This design was run with modified .lib files in place of the original ASAP7 PDK's. Gate delays, capacitances and power were changed (see the excerpt below), so these are not the results of the original ASAP7. The PDK's .lef, .gds and wire RC files are unchanged.

### config.mk
export PLATFORM = asap7
export DESIGN_NAME = b1_mux_3_1_rr
export DESIGN_NICKNAME = d
export VERILOG_FILES = /design/src/rtl/b1_mux_3_1_rr.sv
export SDC_FILE = /design/constraint.sdc
export NUM_CORES = 1
export LEC_CHECK = 0
export BUFFER_PORTS_ARGS = -buffer_cell BUFx2_ASAP7_75t_R
export CELL_PAD_IN_SITES_DETAIL_PLACEMENT = 0
export CELL_PAD_IN_SITES_GLOBAL_PLACEMENT = 2
export CORE_MARGIN = 1.2
export CORE_UTILIZATION = 26
export CORNER = TC
export CTS_CLUSTER_DIAMETER = 8
export CTS_CLUSTER_SIZE = 40
export DETAILED_ROUTE_END_ITERATION = 8
export PLACE_DENSITY = 0.83
export SKIP_CTS_REPAIR_TIMING = 1
export SLEW_MARGIN = 20
export SYNTH_ARGS = -nofsm -noshare
export SYNTH_HDL_FRONTEND = slang
export SYNTH_SLANG_ARGS = --single-unit
export TC_NLDM_LIB_FILES = /design/modified/asap7sc7p5t_AO_RVT_TT_nldm_211120.lib /design/modified/asap7sc7p5t_INVBUF_RVT_TT_nldm_220122.lib /design/modified/asap7sc7p5t_OA_RVT_TT_nldm_211120.lib /design/modified/asap7sc7p5t_SIMPLE_RVT_TT_nldm_211120.lib /design/modified/asap7sc7p5t_SEQ_RVT_TT_nldm_220123.lib
export TNS_END_PERCENT = 20
### constraint.sdc
# times in ps, capacitances in fF
create_clock -name clk -period 395 [get_ports clk]
set_clock_uncertainty 5 [all_clocks]
set_input_delay 59.25 -clock clk [delete_from_list [all_inputs] [get_ports clk]]
set_output_delay 59.25 -clock clk [all_outputs]
set_load 3 [all_outputs]
### src/rtl/b1_mux_3_1_rr.sv
// b1_mux_3_1_rr: three-input round-robin stream merger with a registered output.
// Each output beat carries its source index on out_sel (2'b11 = no beat).
// Optional build macro B1_MUX_GRANT_CNT_EN adds saturating per-channel grant
// counters grant_cnt0..grant_cnt2 (CNT_W bits each).
module b1_mux_3_1_rr #(
  parameter int DATA_W = 1,
  parameter int CNT_W  = 8
) (
  input  logic                  clk,
  input  logic                  rst,
  input  logic [2:0]            in_valid,
  input  logic [3*DATA_W-1:0]   in_data,
  output logic [2:0]            in_ready,
  output logic                  out_valid,
  input  logic                  out_ready,
  output logic [DATA_W-1:0]     out_data,
  output logic [1:0]            out_sel
`ifdef B1_MUX_GRANT_CNT_EN
  ,
  output logic [CNT_W-1:0]      grant_cnt0,
  output logic [CNT_W-1:0]      grant_cnt1,
  output logic [CNT_W-1:0]      grant_cnt2
`endif
);

  localparam logic [1:0] SEL_NONE = 2'b11;

  logic [1:0]        ptr_reg;
  logic              out_valid_reg;
  logic [DATA_W-1:0] out_data_reg;
  logic [1:0]        out_sel_reg;

  logic              load;
  logic              accept;
  logic [2:0]        grant;
  logic [1:0]        grant_idx;
  logic              grant_any;
  logic [1:0]        ptr_next;
  logic [DATA_W-1:0] grant_data;
  logic [DATA_W-1:0] masked_data [3];

  // Channel reached after stepping k places from p, modulo 3 (p is always 0..2).
  function automatic logic [1:0] rr_idx(input logic [1:0] p, input int k);
    logic [2:0] s;
    s = {1'b0, p} + 3'(k);
    if (s >= 3'd3) s = s - 3'd3;
    return s[1:0];
  endfunction

  // The output register can accept a beat when empty or being drained; never during reset.
  assign load   = !out_valid_reg || out_ready;
  assign accept = load && !rst;

  // Round-robin scan starting at ptr; first valid channel wins.
  always_comb begin
    logic [1:0] idx;
    logic       found;
    grant     = 3'b000;
    grant_idx = SEL_NONE;
    found     = 1'b0;
    idx       = ptr_reg;
    for (int k = 0; k < 3; k++) begin
      idx = rr_idx(ptr_reg, k);
      if (!found && in_valid[idx]) begin
        grant[idx] = 1'b1;
        grant_idx  = idx;
        found      = 1'b1;
      end
    end
  end

  assign in_ready  = accept ? grant : 3'b000;
  assign grant_any = |in_ready;
  assign ptr_next  = (grant_idx == 2'd2) ? 2'd0 : grant_idx + 2'd1;

  // One-hot AND-OR data mux: only the granted channel contributes.
  generate
    for (genvar gi = 0; gi < 3; gi++) begin : g_mask
      assign masked_data[gi] = in_data[gi*DATA_W +: DATA_W] & {DATA_W{grant[gi]}};
    end
  endgenerate
  assign grant_data = masked_data[0] | masked_data[1] | masked_data[2];

  // Output beat register and priority pointer; pointer moves only on a transfer.
  always_ff @(posedge clk) begin
    if (rst) begin
      out_valid_reg <= 1'b0;
      out_data_reg  <= '0;
      out_sel_reg   <= SEL_NONE;
      ptr_reg       <= 2'd0;
    end else if (load) begin
      if (grant_any) begin
        out_valid_reg <= 1'b1;
        out_data_reg  <= grant_data;
        out_sel_reg   <= grant_idx;
        ptr_reg       <= ptr_next;
      end else begin
        out_valid_reg <= 1'b0;
        out_data_reg  <= '0;
        out_sel_reg   <= SEL_NONE;
      end
    end
  end

  assign out_valid = out_valid_reg;
  assign out_data  = out_data_reg;
  assign out_sel   = out_sel_reg;

`ifdef B1_MUX_GRANT_CNT_EN
  logic [CNT_W-1:0] cnt_reg [3];

  generate
    for (genvar gi = 0; gi < 3; gi++) begin : g_cnt
      // Count transfers from this channel, saturating at all-ones.
      always_ff @(posedge clk) begin
        if (rst) begin
          cnt_reg[gi] <= '0;
        end else if (in_valid[gi] && in_ready[gi] && (cnt_reg[gi] != {CNT_W{1'b1}})) begin
          cnt_reg[gi] <= cnt_reg[gi] + 1'b1;
        end
      end
    end
  endgenerate

  assign grant_cnt0 = cnt_reg[0];
  assign grant_cnt1 = cnt_reg[1];
  assign grant_cnt2 = cnt_reg[2];
`endif

endmodule

### asap7_excerpts/config.mk
# From asap7/config.mk (excerpt)
# A value set with ?= is a default, which the design's own settings replace.
export DONT_USE_CELLS          = *x1p*_ASAP7* *xp*_ASAP7*
export DONT_USE_CELLS          += SDF* ICG*
export PLACE_DENSITY ?= 0.60
export MIN_ROUTING_LAYER       ?= M2
export MIN_CLK_ROUTING_LAYER   ?= M4
export MAX_ROUTING_LAYER       ?= M7
### asap7_excerpts/tech.lef
# From asap7/lef/asap7_tech_1x_201209.lef (excerpt)
LAYER M2
  TYPE ROUTING ;
  DIRECTION HORIZONTAL ;
  WIDTH 0.018 ;
  PITCH 0.045 0.036 ;
END M2
LAYER M3
  TYPE ROUTING ;
  DIRECTION VERTICAL ;
  PITCH 0.036 ;
  WIDTH 0.018 ;
END M3
LAYER M4
  TYPE ROUTING ;
  DIRECTION HORIZONTAL ;
  PITCH 0.048 ;
  WIDTH 0.024 ;
END M4
LAYER M5
  TYPE ROUTING ;
  DIRECTION VERTICAL ;
  PITCH 0.048 ;
  WIDTH 0.024 ;
END M5
LAYER M6
  TYPE ROUTING ;
  DIRECTION HORIZONTAL ;
  PITCH 0.064 ;
  WIDTH 0.032 ;
END M6
LAYER M7
  TYPE ROUTING ;
  DIRECTION VERTICAL ;
  PITCH 0.064 ;
  WIDTH 0.032 ;
  TYPE ROUTING ;
  DIRECTION VERTICAL ;
END M7
# From asap7/lef/asap7sc7p5t_28_R_1x_220121a.lef (excerpt)
SITE asap7sc7p5t
  CLASS CORE ;
  SIZE 0.054 BY 0.270 ;
END asap7sc7p5t
### asap7_excerpts/setRC.tcl
# From asap7/setRC.tcl (excerpt)
# kohm/um and fF/um, for estimates until the routed wires are extracted.
set_layer_rc -layer M2 -resistance 4.62311E-02 -capacitance 1.84542E-01
set_layer_rc -layer M3 -resistance 3.63251E-02 -capacitance 1.53955E-01
set_layer_rc -layer M4 -resistance 2.03083E-02 -capacitance 1.89434E-01
set_layer_rc -layer M5 -resistance 1.93005E-02 -capacitance 1.71593E-01
set_layer_rc -layer M6 -resistance 1.18619E-02 -capacitance 1.76146E-01
set_layer_rc -layer M7 -resistance 1.25311E-02 -capacitance 1.47030E-01
set_wire_rc -signal -resistance 3.23151E-02 -capacitance 1.73323E-01
set_wire_rc -clock -resistance 5.13971E-02 -capacitance 1.44549E-01
### asap7_excerpts/modified/cells.lib
/* Modified .lib (not the original ASAP7 values) */
/* Excerpt of the modified library that the flow read. It holds, for a selection of cell families,
   the type with the most total area after synthesis of the first run. Some cells of the worst setup
   path after synthesis of the first run are included. Delay tables are given for some arcs of that
   path, cut to the rows and columns near its slews and loads. Further tables are examples, with
   their first few index points only. Units and nominal conditions, the same in each file, are given
   once. Other cells, attributes and tables are omitted. */
/* /design/modified/asap7sc7p5t_AO_RVT_TT_nldm_211120.lib (modified) */
library (asap7sc7p5t_AO_RVT_TT_nldm_211120) {
  delay_model : table_lookup;
  capacitive_load_unit (1,ff);
  leakage_power_unit : "1pW";
  time_unit : "1ps";
  voltage_unit : "1V";
  nom_voltage : 0.7;
  lu_table_template (delay_template_7x7_x1) {
    variable_1 : input_net_transition;
    variable_2 : total_output_net_capacitance;
  }
  cell (AO21x1_ASAP7_75t_R) {
    area : 0.08748;
    leakage_power () {
      value : 149.24;
    }
    pin (Y) {
      direction : output;
      function : "(A1 * A2) + (B)";
      timing () {
        related_pin : "A1";
        timing_sense : positive_unate;
        timing_type : combinational;
        cell_rise (delay_template_7x7_x1) {
          index_1 ("5, 10");
          index_2 ("0.72, 1.44");
          values ( \
            "19.3528, 23.1512", \
            "20.6387, 24.4353" \
          );
        }
      }
    }
    pin (A1) {
      direction : input;
      capacitance : 0.617188;
      rise_capacitance : 0.617188;
      fall_capacitance : 0.607702;
    }
    pin (A2) {
      direction : input;
      capacitance : 0.632722;
      rise_capacitance : 0.632722;
      fall_capacitance : 0.632267;
    }
    pin (B) {
      direction : input;
      capacitance : 0.633518;
      rise_capacitance : 0.626606;
      fall_capacitance : 0.633518;
    }
  }
}
/* /design/modified/asap7sc7p5t_INVBUF_RVT_TT_nldm_220122.lib (modified) */
library (asap7sc7p5t_INVBUF_RVT_TT_nldm_211120) {
  lu_table_template (delay_template_7x7_x1) {
    variable_1 : input_net_transition;
    variable_2 : total_output_net_capacitance;
  }
  power_lut_template (power_template_7x7_x1) {
    variable_1 : input_transition_time;
    variable_2 : total_output_net_capacitance;
  }
  cell (INVx1_ASAP7_75t_R) {
    area : 0.04374;
    leakage_power () {
      value : 50.1356;
    }
    pin (Y) {
      direction : output;
      function : "!A";
      timing () {
        related_pin : "A";
        timing_sense : negative_unate;
        timing_type : combinational;
        cell_rise (delay_template_7x7_x1) {
          index_1 ("5, 10, 20");
          index_2 ("0.72, 1.44");
          values ( \
            "11.8112, 16.8285", \
            "14.8759, 19.8632", \
            "19.8244, 26.1093" \
          );
        }
      }
      internal_power () {
        related_pin : "A";
        rise_power (power_template_7x7_x1) {
          index_1 ("5, 10");
          index_2 ("0.72, 1.44, 2.88");
          values ( \
            "0.0984766, 0.101053, 0.102794", \
            "0.094152, 0.0965828, 0.0973272" \
          );
        }
      }
    }
    pin (A) {
      direction : input;
      capacitance : 0.539337;
      rise_capacitance : 0.539337;
      fall_capacitance : 0.539093;
    }
  }
}
/* /design/modified/asap7sc7p5t_OA_RVT_TT_nldm_211120.lib (modified) */
library (asap7sc7p5t_OA_RVT_TT_nldm_211120) {
  lu_table_template (delay_template_7x7_x1) {
    variable_1 : input_net_transition;
    variable_2 : total_output_net_capacitance;
  }
  cell (OA21x2_ASAP7_75t_R) {
    area : 0.10206;
    leakage_power () {
      value : 300.519;
    }
    pin (Y) {
      direction : output;
      function : "(A1 * B) + (A2 * B)";
      timing () {
        related_pin : "A1";
        timing_sense : positive_unate;
        timing_type : combinational;
        cell_rise (delay_template_7x7_x1) {
          index_1 ("20, 40");
          index_2 ("1.44, 2.88, 5.76");
          values ( \
            "27.404, 31.2406, 38.0105", \
            "33.3059, 37.2256, 43.9773" \
          );
        }
      }
    }
    pin (A1) {
      direction : input;
      capacitance : 0.704449;
      rise_capacitance : 0.694874;
      fall_capacitance : 0.704449;
    }
    pin (A2) {
      direction : input;
      capacitance : 0.742812;
      rise_capacitance : 0.741583;
      fall_capacitance : 0.742812;
    }
    pin (B) {
      direction : input;
      capacitance : 0.727271;
      rise_capacitance : 0.727271;
      fall_capacitance : 0.717691;
    }
  }
}
/* /design/modified/asap7sc7p5t_SIMPLE_RVT_TT_nldm_211120.lib (modified) */
library (asap7sc7p5t_SIMPLE_RVT_TT_nldm_211120) {
  lu_table_template (delay_template_7x7_x1) {
    variable_1 : input_net_transition;
    variable_2 : total_output_net_capacitance;
  }
  power_lut_template (power_template_7x7_x1) {
    variable_1 : input_transition_time;
    variable_2 : total_output_net_capacitance;
  }
  cell (AND2x4_ASAP7_75t_R) {
    area : 0.1458;
    leakage_power () {
      value : 335.522;
    }
    pin (Y) {
      direction : output;
      function : "(A * B)";
      timing () {
        related_pin : "A";
        timing_sense : positive_unate;
        timing_type : combinational;
        cell_rise (delay_template_7x7_x1) {
          index_1 ("40, 80");
          index_2 ("2.88, 5.76");
          values ( \
            "49.3932, 56.347", \
            "59.5302, 66.5825" \
          );
        }
      }
    }
    pin (A) {
      direction : input;
      capacitance : 0.91031;
      rise_capacitance : 0.91031;
      fall_capacitance : 0.890125;
    }
    pin (B) {
      direction : input;
      capacitance : 0.877911;
      rise_capacitance : 0.877051;
      fall_capacitance : 0.877911;
    }
  }
  cell (NAND2x2_ASAP7_75t_R) {
    area : 0.1458;
    leakage_power () {
      value : 175.172;
    }
    pin (Y) {
      direction : output;
      function : "(!A) + (!B)";
      timing () {
        related_pin : "A";
        timing_sense : negative_unate;
        timing_type : combinational;
        cell_rise (delay_template_7x7_x1) {
          index_1 ("40, 80");
          index_2 ("1.44, 2.88, 5.76");
          values ( \
            "40.6856, 48.5441, 61.6053", \
            "55.4938, 66.5881, 84.1849" \
          );
        }
      }
    }
    pin (A) {
      direction : input;
      capacitance : 2.32568;
      rise_capacitance : 2.32568;
      fall_capacitance : 2.23552;
    }
    pin (B) {
      direction : input;
      capacitance : 2.46782;
      rise_capacitance : 2.46615;
      fall_capacitance : 2.46782;
    }
  }
  cell (NOR2x2_ASAP7_75t_R) {
    area : 0.1458;
    leakage_power () {
      value : 172.332;
    }
    pin (Y) {
      direction : output;
      function : "(!A * !B)";
      timing () {
        related_pin : "B";
        timing_sense : negative_unate;
        timing_type : combinational;
        cell_fall (delay_template_7x7_x1) {
          index_1 ("40, 80");
          index_2 ("1.44, 2.88");
          values ( \
            "27.9068, 35.7321", \
            "36.8447, 47.3212" \
          );
        }
      }
    }
    pin (A) {
      direction : input;
      capacitance : 1.85356;
      rise_capacitance : 1.78813;
      fall_capacitance : 1.85356;
    }
    pin (B) {
      direction : input;
      capacitance : 1.9688;
      rise_capacitance : 1.9688;
      fall_capacitance : 1.96178;
    }
  }
  cell (NOR3x2_ASAP7_75t_R) {
    area : 0.2916;
    pin (Y) {
      direction : output;
      function : "(!A * !B * !C)";
      timing () {
        related_pin : "C";
        timing_sense : negative_unate;
        timing_type : combinational;
        cell_rise (delay_template_7x7_x1) {
          index_1 ("20, 40, 80");
          index_2 ("1.44, 2.88");
          values ( \
            "28.9555, 34.4534", \
            "34.4517, 40.6758", \
            "41.2837, 48.7504" \
          );
        }
      }
    }
    pin (A) {
      direction : input;
      capacitance : 2.55634;
      rise_capacitance : 2.55634;
      fall_capacitance : 2.54881;
    }
    pin (B) {
      direction : input;
      capacitance : 2.49997;
      rise_capacitance : 2.40213;
      fall_capacitance : 2.49997;
    }
    pin (C) {
      direction : input;
      capacitance : 2.30619;
      rise_capacitance : 2.19762;
      fall_capacitance : 2.30619;
    }
  }
  cell (OR3x1_ASAP7_75t_R) {
    area : 0.08748;
    leakage_power () {
      value : 125.459;
    }
    pin (Y) {
      direction : output;
      function : "(A) + (B) + (C)";
      timing () {
        related_pin : "A";
        timing_sense : positive_unate;
        timing_type : combinational;
        cell_rise (delay_template_7x7_x1) {
          index_1 ("5, 10");
          index_2 ("0.72, 1.44, 2.88");
          values ( \
            "14.3691, 17.6742, 23.9552", \
            "16.1788, 19.4777, 25.7686" \
          );
        }
      }
      internal_power () {
        related_pin : "C";
        rise_power (power_template_7x7_x1) {
          index_1 ("5, 10");
          index_2 ("0.72, 1.44");
          values ( \
            "0.0937004, 0.0976208", \
            "0.0902457, 0.0940932" \
          );
        }
      }
    }
    pin (A) {
      direction : input;
      capacitance : 0.556018;
      rise_capacitance : 0.556018;
      fall_capacitance : 0.554047;
    }
    pin (B) {
      direction : input;
      capacitance : 0.519878;
      rise_capacitance : 0.509238;
      fall_capacitance : 0.519878;
    }
    pin (C) {
      direction : input;
      capacitance : 0.520147;
      rise_capacitance : 0.508515;
      fall_capacitance : 0.520147;
    }
  }
}
/* /design/modified/asap7sc7p5t_SEQ_RVT_TT_nldm_220123.lib (modified) */
library (asap7sc7p5t_SEQ_RVT_TT_nldm_220123) {
  lu_table_template (delay_template_7x7) {
    variable_1 : input_net_transition;
    variable_2 : total_output_net_capacitance;
  }
  power_lut_template (passive_power_template_7x1) {
    variable_1 : input_transition_time;
  }
  cell (DFFHQNx1_ASAP7_75t_R) {
    area : 0.2916;
    leakage_power () {
      value : 195.276;
    }
    pin (QN) {
      direction : output;
      function : "IQN";
      timing () {
        related_pin : "CLK";
        timing_sense : non_unate;
        timing_type : rising_edge;
        cell_fall (delay_template_7x7) {
          index_1 ("5, 10");
          index_2 ("2.88, 5.76");
          values ( \
            "106.69, 129.182", \
            "109.836, 132.329" \
          );
        }
      }
    }
    pin (CLK) {
      direction : input;
      capacitance : 0.621904;
      rise_capacitance : 0.621552;
      fall_capacitance : 0.621904;
      internal_power () {
        when : "(!D * !QN)";
        fall_power (passive_power_template_7x1) {
          index_1 ("5, 10");
          values ( \
            "0.568099, 0.564701" \
          );
        }
      }
    }
    pin (D) {
      direction : input;
      capacitance : 0.732057;
      rise_capacitance : 0.732057;
      fall_capacitance : 0.727975;
    }
    ff (IQN,IQNN) {
      clocked_on : "CLK";
      next_state : "!D";
    }
  }
}
(results with the modified .lib)
Word level (Yosys, flattened, before mapping)
Index checks and enable logic that the tools add are counted.
{ "op_classes": {"add_sub_neg": 6, "order_cmp": 9, "n_eq_ne": 1, "mux": 28, "n_bitwise": 7, "reduce_logical": 13} }
{ "op_table": {"columns": ["op", "count"], "rows": [
  ["$mux W2", 8],
  ["$mux W3", 4],
  ["$mux W1", 10],
  ["$lt A2 B3 Y1 const B", 3],
  ["$bmux W1 S2", 3],
  ["$demux W1 S2", 3],
  ["$ge A2 B1 Y1 const B", 3],
  ["$ge A3 B2 Y1 const B", 2],
  ["$logic_and A1 B1 Y1", 6],
  ["$or A3 B3 Y3", 2],
  ["$sub A2 B2 Y2 const B", 3],
  ["$logic_not A1 Y1", 4],
  ["$add A2 B1 Y3 const B", 1],
  ["$add A2 B2 Y3 const B", 1],
  ["$and A1 B1 Y1", 3],
  ["$reduce_or A3 Y1", 1],
  ["$add A2 B1 Y2 const B", 1],
  ["$eq A2 B2 Y1 const B", 1],
  ["$ge A2 B2 Y1 const B", 1],
  ["$or A1 B1 Y1", 2],
  ["$reduce_and A2 Y1", 1],
  ["$logic_or A1 B1 Y1", 1]
]} }
{ "word_totals": {"ff_bits": 6, "input_bits": 9} }

Depth between registers and ports, before layout
Gate-level depths: netlist of the first run.
{ "logic_depth": {"depth_word": 15, "ltp_mapped": 5} }

Least setup slack after synthesis of the first run
No wires, ideal clock.
{ "synth_timing": {"kind": "register to register", "from": "register ptr_reg[0]", "to": "register ptr_reg[0]", "setup_ps": 36.3, "arrival_ps": 341.2, "path_slack_ps": 12.5, "path_stages_with_launch": 6, "n_path_buf": 0, "synth_period_minus_slack_ps": 382.5, "path_cell_list": "DFFHQNx1 -> NAND2x2 -> NOR2x2 -> NOR3x2 -> AND2x4 -> OA21x2"} }
{ "synth_between": {"elab_chain_cells": 14, "word_cells_on_any_way": 52} }
{ "synth_lines": {"columns": ["element", "line", "rtl"], "rows": [
  ["start: declaration", "28", "logic [1:0] ptr_reg;"],
  ["start signal: assignment", "96", "ptr_reg <= ptr_next;"],
  ["$add A2 B1 Y3 (tied with other cells)", "45", "s = {1'b0, p} + 3'(k);"],
  ["$ge A3 B2 Y1 (tied with other cells)", "46", "if (s >= 3'd3) s = s - 3'd3;"],
  ["$mux W2 (tied with other cells)", "46", null],
  ["$lt A2 B3 Y1 (implied by the code) (tied with other cells)", "65", "grant[idx] = 1'b1;"],
  ["$logic_and A1 B1 Y1 (implied by the code) (tied with other cells)", "65", null],
  ["$mux W1 (implied by the code) (tied with other cells)", "65", null],
  ["$demux W1 S2 (tied with other cells)", "65", null],
  ["$or A3 B3 Y3 (no source line) / $mux W1 (equally long branches)", null, null],
  ["$mux W3 / $logic_not A1 Y1 (equally long branches)", "64", "if (!found && in_valid[idx]) begin"],
  ["$or A3 B3 Y3 (no source line) / $logic_and A1 B1 Y1 (equally long branches)", null, null],
  ["$mux W3 *", "64", null],
  ["$mux W3 *", "72", "assign in_ready = accept ? grant : 3'b000;"],
  ["via in_ready[0]", "13", "output logic [2:0] in_ready,"],
  ["$reduce_or A3 Y1 *", "73", "assign grant_any = |in_ready;"],
  ["$reduce_and A2 Y1 (no source line) *", null, null]
]} }
The timed path passes the listed nets; every way through them passes the cells marked *. The select of a mux whose other input is x is not followed.
A chain may end at the register's enable or synchronous reset.

Final worst setup path of the first run
{ "layout_timing": {"from": "register ptr_reg[0]", "to": "output in_ready[0]"} }
{ "layout_between": {"elab_chain_cells": 12, "word_cells_on_any_way": 44} }
{ "layout_lines": {"columns": ["element", "line"], "rows": [
  ["$add A2 B1 Y3 (tied with other cells)", "45"],
  ["$ge A3 B2 Y1 (tied with other cells)", "46"],
  ["$mux W2 (tied with other cells)", "46"],
  ["$lt A2 B3 Y1 (implied by the code) (tied with other cells)", "65"],
  ["$logic_and A1 B1 Y1 (implied by the code) (tied with other cells)", "65"],
  ["$mux W1 (implied by the code) (tied with other cells)", "65"],
  ["$demux W1 S2 (tied with other cells)", "65"],
  ["$or A3 B3 Y3 (no source line) / $mux W1 (equally long branches)", null],
  ["$mux W3 / $logic_not A1 Y1 (equally long branches)", "64"],
  ["$or A3 B3 Y3 (no source line) / $logic_and A1 B1 Y1 (equally long branches)", null],
  ["$mux W3 *", "64"],
  ["$mux W3 *", "72"],
  ["end: declaration", "13"]
]} }
Mark *: on every way between the ends. The rest lies on a longest branch, timed or not. The select of a mux whose other input is x is not followed.

Cells and area after synthesis of the first run, for the excerpt's cell types
{ "synth_cells_by_type": {"columns": ["lib_cell", "count", "total_area_um2"], "rows": [
  ["DFFHQNx1", 6, 1.750],
  ["OR3x1", 6, 0.525],
  ["INVx1", 10, 0.437],
  ["NOR2x2", 3, 0.437],
  ["AO21x1", 4, 0.350],
  ["OA21x2", 3, 0.306],
  ["AND2x4", 2, 0.292],
  ["NAND2x2", 2, 0.292],
  ["NOR3x2", 1, 0.292],
  ["other types (9)", 11, 1.283],
  ["total", 48, 5.963]
]} }

Cell delays on the worst setup path before layout of the first run
No wires, ideal clock.
{ "synth_launch": {"kind": "register to register", "launch_clock_arrival_ps": 0.0} }
{ "synth_arcs": {"columns": ["lib_cell", "arc", "edges", "input_transition_ps", "fanout", "output_load_fF", "cell_delay_ps", "t_out_ps"], "rows": [
  ["DFFHQNx1", "CLK to QN", "rise to fall", 0.0, 3, 3.79, 110.7, 110.7],
  ["NAND2x2", "A to Y", "fall to rise", 73.7, 2, 2.60, 61.7, 172.4],
  ["NOR2x2", "B to Y", "rise to fall", 64.1, 2, 2.83, 42.4, 214.7],
  ["NOR3x2", "C to Y", "fall to rise", 56.1, 3, 2.80, 43.6, 258.3],
  ["AND2x4", "A to Y", "rise to rise", 54.4, 2, 3.69, 55.0, 313.3],
  ["OA21x2", "A1 to Y", "rise to rise", 28.1, 1, 0.73, 27.9, 341.2]
]} }
{ "synth_path_end": {"arrival_ps": 341.2, "required_time_ps": 353.7, "path_slack_ps": 12.5} }

(results with the modified .lib)
==> results.json, run 1 <==
{
  "status": "finished, violations left",
  "violations": "setup timing",
  "dominantRegCellSynth": "DFFHQNx1",
  "coreArea_um2": 21.6,
  "areaGrowthSynthToFinish_pct": 46.2,
  "finish.utilization_pct": 40.4,
  "slew_viol_final": 0,
  "cap_violations": 0,
  "r2r_start": "ptr_reg[0]",
  "crit_family": "simple AND/OR/NAND/NOR gates",
  "crit_buf_inv": 1,
  "fin_crit_ps": 446,
  "fp.dieW_um": 7.19,
  "placed_cell_area_um2": 8.40,
  "synth_comb_area_leader": "simple AND/OR/NAND/NOR gates",
  "cp.arrival_ps": 382,
  "clock_latency_ps": 44,
  "r2r_slack_ps": 16,
  "hp-start": "rst",
  "final_cell_mix": "BUFx2 (16), INVx1 (9), OR3x1 (6), DFFHQNx1 (6), BUFx3 (5)",
  "worstSetupStartpointType": "flop",
  "async_reset_ff_share_pct": 0,
  "layout_commonest_cell": "BUFx2",
  "vias": 464,
  "drt_iter0_markers": 11,
  "synth_seq_area_share_pct": 29.3,
  "row_count": 17,
  "hold_path.class": "in2reg",
  "syn_avg_cell_area_um2": 0.124,
  "clk_pin_slew_ps": 17,
  "grt_max_degree": 7,
  "ant_nets": 0,
  "crit_start": "ptr_reg[0]",
  "crit_chain": "NAND2x2, NOR2x2, NOR3x2, AND2x4, BUFx6f",
  "fin_nets": 81,
  "dp.cells": 101,
  "cp_slowest_stage_delay_ps": 124,
  "overflow": 0,
  "nFillCells": 131,
  "dieArea_um2": 51.7,
  "cp.required_ps": 331,
  "synth_cell_type_count": 18,
  "pin_count": 16,
  "grt_pass1_wl_um": 198,
  "cts_max_path_buffers": 2,
  "critPathKind": "reg2out",
  "drc": 0,
  "h-tree-depth": 1,
  "crit_fanout": 3,
  "wirelength_um": 121,
  "synth_compound_area_share_pct": 27.1,
  "cts-root-buf": "BUFx2",
  "wl_per_cell_um": 1.16,
  "finalPower_w": 0.0000523,
  "power_density_mw_per_mm2": 5990,
  "tightest_slew_ps": 89.8,
  "final_cells": 104,
  "synth-xor-area-share_pct": 0,
  "dp_hpwl_um": 107,
  "start_util_pct": 27.7,
  "gp_congestion": 0.462,
  "p_leak_nw": 8.69,
  "final-setup-viol-count": 3,
  "grt_usage_pct": 3.29,
  "via_per_inst": 4.46,
  "synth_adder_area_share_pct": 0,
  "syn_nets": 57,
  "fin_area_um2": 8.72,
  "die_y_um": 7.19,
  "setup_tns_ps": -108,
  "drt_pass1_iterations": 2,
  "yosysWarnings": 1,
  "setup_ws_ps": -51.2,
  "vdd_drop_max_v": 0.00148,
  "cts_tree": "done",
  "synth-seq-cells": 6,
  "timing.slew.headroom_pct": 71.9,
  "final_layout_size_suffix_gt1_share_pct": 55.7,
  "clock-sinks": 6,
  "numCtsBuffers": 3,
  "hold_viol": 0,
  "slowest_stage": "DFFHQNx1",
  "worstSetupEndpointType": "output pin",
  "antenna_cells": 0,
  "synth_area_um2": 5.96,
  "rsz0062_at_grt": "true",
  "period_share_pct": 113,
  "fmax_mhz": 2240,
  "yosys.area_share.simple_pct": 35.2,
  "first_global_vias": 453,
  "port_buffers": 15,
  "synthCells": 48
}
metal layers:
layer	up-vias	share of wire (%)	routed length (um)	track usage (%)
M1	205	-	-	-
M2	228	45	54	6.62
M3	25	40	48	5.45
M4	6	9.1	11	1.23
M5	0	5.8	7	3.11
M6	0	0	0	0
M7	-	0	0	0
synthesized netlist by cell type, types with 2 or more instances:
| cell | instances | share of area, % |
|---|---|---|
| AND2x4 | 2 | 4.9 |
| OA211x2 | 2 | 3.9 |
| OA21x2 | 3 | 5.1 |
| OR3x1 | 6 | 8.8 |
| DFFHQNx1 | 6 | 29 |
| NAND2x1 | 2 | 2.9 |
| NOR2x2 | 3 | 7.3 |
| AO21x1 | 4 | 5.9 |
| NAND2x2 | 2 | 4.9 |
| INVx1 | 10 | 7.3 |
cell type report:
type                    count  area (um2)  share of cell area [%]
flip-flops and latches      6        1.75                    20.1
multi-input cells          31        3.72                    42.6
inverters                  11       0.510                    5.85
repair buffers             19        1.53                    17.6
well taps                  34       0.991                    11.4
clock buffers               3       0.219                    2.51
stage by stage:
step                setup WS (ps)  hold slack (ps)
floorplan                    12.5             48.3
global placement           -0.963             88.0
detailed placement          -9.63             86.4
CTS                         -62.7             32.6
global route                -64.4             34.1
finish                      -51.2             33.9
worst register-to-register path: cells and delay by family, from the launching register on:
family	cells	stage delay, ps
buf+inv	1	35
flops	1	126
simple gates	5	187
kinds of logic after synthesis:
kind of cell,Yosys count
AOI/OAI and AO/OA,14
buffers and inverters,11
and+or+nand+nor,17
DFF,6
worst paths after layout:
kind,endpoint,cells after the start
min,out_data,2
max,in_ready[0],5
max reg2reg,out_sel[1],6
min reg2reg,out_data,2
power breakdown:
group          leakage, nW  internal (W)  switching (W)
sequential            1.15     0.0000194    0.000000998
combinational         7.25    0.00000727     0.00000944
clock                0.291    0.00000734     0.00000781
Note: power is estimated with default switching activity, not from simulation.
==> inputs of run 2 (changes only) <==
Settings changed: CTS_BUF_LIST set to BUFx16f_ASAP7_75t_R.
(results with the modified .lib)
==> results.json, run 2 (same netlist as run 1, synthesis figures left out) <==
{
  "worstSetupStartpointType": "flop",
  "crit_start": "ptr_reg[0]",
  "grt_pass1_wl_um": 198,
  "power_density_mw_per_mm2": 10600,
  "final_layout_size_suffix_gt1_share_pct": 55.7,
  "final-setup-viol-count": 3,
  "fin_crit_ps": 438,
  "crit_fanout": 3,
  "period_share_pct": 111,
  "fmax_mhz": 2280,
  "rsz0062_at_grt": "true",
  "vias": 491,
  "wl_m4_um": 11,
  "slowest_stage": "DFFHQNx1",
  "port_buffers": 15,
  "gp_congestion": 0.462,
  "status": "finished, violations left",
  "timing.slew.headroom_pct": 71.8,
  "first_global_vias": 462,
  "hold_viol": 0,
  "cts_tree": "done",
  "hold_path.class": "in2reg",
  "row_count": 17,
  "crit_buf_inv": 1,
  "vdd_drop_max_v": 0.00412,
  "whs_ps": 42.6,
  "multi_input_area_um2": 3.72,
  "wl_m3_um": 50,
  "nFillCells": 128,
  "cp_slowest_stage_delay_ps": 119,
  "overflow": 0,
  "antenna_cells": 0,
  "crit_family": "simple AND/OR/NAND/NOR gates",
  "cts-root-buf": "BUFx16f",
  "tightest_slew_ps": 90.2,
  "grt_usage_pct": 3.22,
  "fin_nets": 81,
  "start_util_pct": 27.7,
  "setup_ws_ps": -43.1,
  "r2r_start": "ptr_reg[0]",
  "areaGrowthSynthToFinish_pct": 58.7,
  "final_cell_mix": "BUFx2 (13), INVx1 (9), OR3x1 (6), DFFHQNx1 (6), BUFx3 (5)",
  "dp_hpwl_um": 107,
  "drt_pass1_iterations": 1,
  "crit_chain": "NAND2x2, NOR2x2, NOR3x2, AND2x4, BUFx6f",
  "cp.arrival_ps": 374,
  "hp-start": "rst",
  "wirelength_um": 122,
  "cts_max_path_buffers": 2,
  "cp.required_ps": 331,
  "clk_pin_slew_ps": 8,
  "clock_latency_ps": 40,
  "numCtsBuffers": 3,
  "p_leak_nw": 10.6,
  "clock-sinks": 6,
  "regArea_um2": 1.75,
  "die_y_um": 7.19,
  "wl_per_cell_um": 1.17,
  "via_per_inst": 4.72,
  "ant_nets": 0,
  "placed_cell_area_um2": 8.40,
  "layout_commonest_cell": "BUFx2",
  "slew_viol_final": 0,
  "grt_max_degree": 7,
  "violations": "setup timing",
  "coreArea_um2": 21.6,
  "drt_iter0_markers": 0,
  "pin_count": 16,
  "fin_area_um2": 9.46,
  "highest-signal-layer": "M5",
  "fp.dieW_um": 7.19,
  "critPathKind": "reg2out",
  "drc": 0,
  "worstSetupEndpointType": "output pin",
  "h-tree-depth": 1,
  "cap_violations": 0,
  "drt-m2-wl_um": 53,
  "dieArea_um2": 51.7
}
-- run 2: routing by layer --
| metal | track usage [%] | up-vias |
|---|---|---|
| M1 | - | 205 |
| M3 | 5.58 | 21 |
| M2 | 6.56 | 258 |
| M5 | 2.61 | 0 |
| M7 | 0 | - |
| M6 | 0 | 0 |
| M4 | 1.23 | 7 |
-- run 2: power breakdown --
group	leakage (nW)	switching (W)	internal, W	total (W)
Sequential	1.15	0.00000101	0.0000197	0.0000207
Combinational	7.25	0.00000946	0.00000727	0.0000167
Clock	2.18	0.0000131	0.0000496	0.0000627
Total	10.6	0.0000235	0.0000765	0.000100
-- run 2: path summary, 6_finish.rpt --
path	endpoint	slack, ps	depth (start not counted)
worst min register to register	out_data	114	2
worst max-delay path	in_ready[0]	-43	5
worst min-delay path	out_data	43	2
worst max register to register	out_sel[1]	17	6
-- run 2: layout make-up --
class / count / share of cell area (%)
timing repair buffer: 19 / 16.2
inverter: 11 / 5.39
sequential: 6 / 18.5
clock buffer: 3 / 10.2
tap: 34 / 10.5
multi-input combinational: 31 / 39.3
-- run 2: stage by stage --
stage | worst slack, ps | TNS [ps] | total power, W | utilization, % | cells
6_report | -43.1 | -83.5 | 0.000100 | 43.9 | 104
5_1_grt | -52.8 | -114 | 0.000102 | 43.9 | 104
4_1_cts | -53.2 | -105 | 0.000100 | 43.4 | 104
3_5_place_dp | -9.63 | -9.63 | 0.0000375 | 38.9 | 101
3_3_place_gp | -0.963 | -0.963 | 0.0000375 | 38.9 | 101
2_1_floorplan | 12.5 | 0 | 0.0000315 | - | 48
==> inputs of run 3 (changes only) <==
Settings changed: CORE_UTILIZATION 26 to 29, PLACE_DENSITY 0.83 to 0.87, SLEW_MARGIN 20 to not set.
Clock period 395 ps to 470 ps, I/O delays scaled along.
(results with the modified .lib)
==> results.json, run 3 (same netlist as run 1, synthesis figures left out) <==
{
  "crit_fanout": 3,
  "wl_per_cell_um": 1.22,
  "drt_pass1_iterations": 2,
  "cts_tree": "done",
  "die_y_um": 6.93,
  "dieArea_um2": 48.1,
  "critPathKind": "reg2out",
  "hold_depth": 2,
  "cts-root-buf": "BUFx16f",
  "hold_path.class": "in2reg",
  "cp.required_ps": 395,
  "worstReg2RegEnd": "ptr_reg[0]",
  "grt_usage_pct": 3.53,
  "min_to": "out_data",
  "cp.arrival_ps": 364,
  "crit_start": "ptr_reg[0]",
  "fin_nets": 79,
  "dp_hpwl_um": 98.6,
  "rr_worst_depth": 5,
  "worstSetupEndpointType": "output pin",
  "clk_pin_slew_ps": 8,
  "clock_latency_ps": 40,
  "r2r_start": "out_valid",
  "r2r_slack_ps": 121,
  "hold_viol": 0,
  "row_count": 16,
  "rsz0062_at_grt": "false",
  "p_leak_nw": 9.83,
  "port_buffers": 15,
  "final_layout_size_suffix_gt1_share_pct": 52.9,
  "via_per_inst": 4.79,
  "timing.slew.headroom_pct": 70.2,
  "fmax_mhz": 2280,
  "layout_commonest_cell": "BUFx2",
  "slew_viol_final": 0,
  "fp.dieW_um": 6.93,
  "start_util_pct": 30.8,
  "fin_crit_ps": 440,
  "vias": 479,
  "power_density_mw_per_mm2": 9110,
  "drt_iter0_markers": 2,
  "pin_count": 16,
  "areaGrowthSynthToFinish_pct": 53.1,
  "cap_violations": 0,
  "ant_nets": 0,
  "grt_pass1_wl_um": 206,
  "worstSetupStartpointType": "flop",
  "antenna_cells": 0,
  "period_share_pct": 93.5,
  "cts_max_path_buffers": 2,
  "grt_max_degree": 7,
  "drc": 0,
  "wirelength_um": 122,
  "final_cell_mix": "BUFx2 (15), INVx1 (10), OR3x1 (6), DFFHQNx1 (6), AO21x1 (4)",
  "coreArea_um2": 19.4,
  "gp_congestion": 0.455,
  "status": "finished, final reports clean",
  "first_global_vias": 452,
  "hp-start": "rst",
  "numCtsBuffers": 3,
  "final-setup-viol-count": 0,
  "h-tree-depth": 1,
  "vdd_drop_max_v": 0.00299,
  "whs_ps": 53.0,
  "clock-sinks": 6,
  "finalPower_w": 0.0000832,
  "overflow": 0,
  "tightest_slew_ps": 95.2
}
==> run 3: cell count changes in the layout (fill, tap and decap cells not counted), sizes merged <==
cell  previous run  this run
BUF             22        20
==> run 3: power by group <==
group / switching, W / total [W] / internal [W]
clock network: 0.0000111 / 0.0000527 / 0.0000417
logic: 0.00000770 / 0.0000131 / 0.00000535
registers: 0.000000880 / 0.0000174 / 0.0000165
==> run 3: stage by stage <==
stage | cells | worst slack, ps | util [%] | setup TNS (ps) | area (um2)
after CTS | 99 | -3.40 | 46.7 | -3.40 | 9.04
after global placement | 96 | 50.4 | 41.7 | 0 | 8.08
after floorplan | 48 | 81.2 | - | 0 | 5.96
final | 100 | 30.5 | 47.1 | 0 | 9.13
after detailed placement | 96 | 43.6 | 41.7 | 0 | 8.08
after global routing | 100 | 12.4 | 47.1 | 0 | 9.13
==> run 3: worst max-delay path by stage <==
stage	slack [ps]	end	cells after the start
6_report	30	in_ready[0]	6
5_1_grt	12	in_ready[0]	6
4_1_cts	-3	in_ready[0]	5
3_5_place_dp	44	in_ready[0]	5
3_3_place_gp	50	in_ready[0]	5
2_1_floorplan	81	in_ready[0]	4
==> run 3: final cells by class <==
class / instances / area [um2]
Fill cell: 123 / 10.2
Multi-Input combinational cell: 31 / 3.72
Sequential cell: 6 / 1.75
Timing Repair Buffer: 17 / 1.27
Clock buffer: 3 / 0.962
Tap cell: 32 / 0.933
Inverter: 11 / 0.496
==> run 3: routing by layer <==
layer	vias up	wire, um	GRT usage, %
M1	201	-	-
M2	245	58	7.81
M3	26	46	4.99
M4	7	10	1.63
M5	0	7	3.34
M6	0	0	0
M7	-	0	0
==> run 3: critical path, cell delays in order, from the launching register on <==
cell and delay (ps):
DFFHQNx1 88, BUFx3 32, NAND2x2 25, NOR2x2 32
NOR3x2 53, AND2x4 62, BUFx2 30
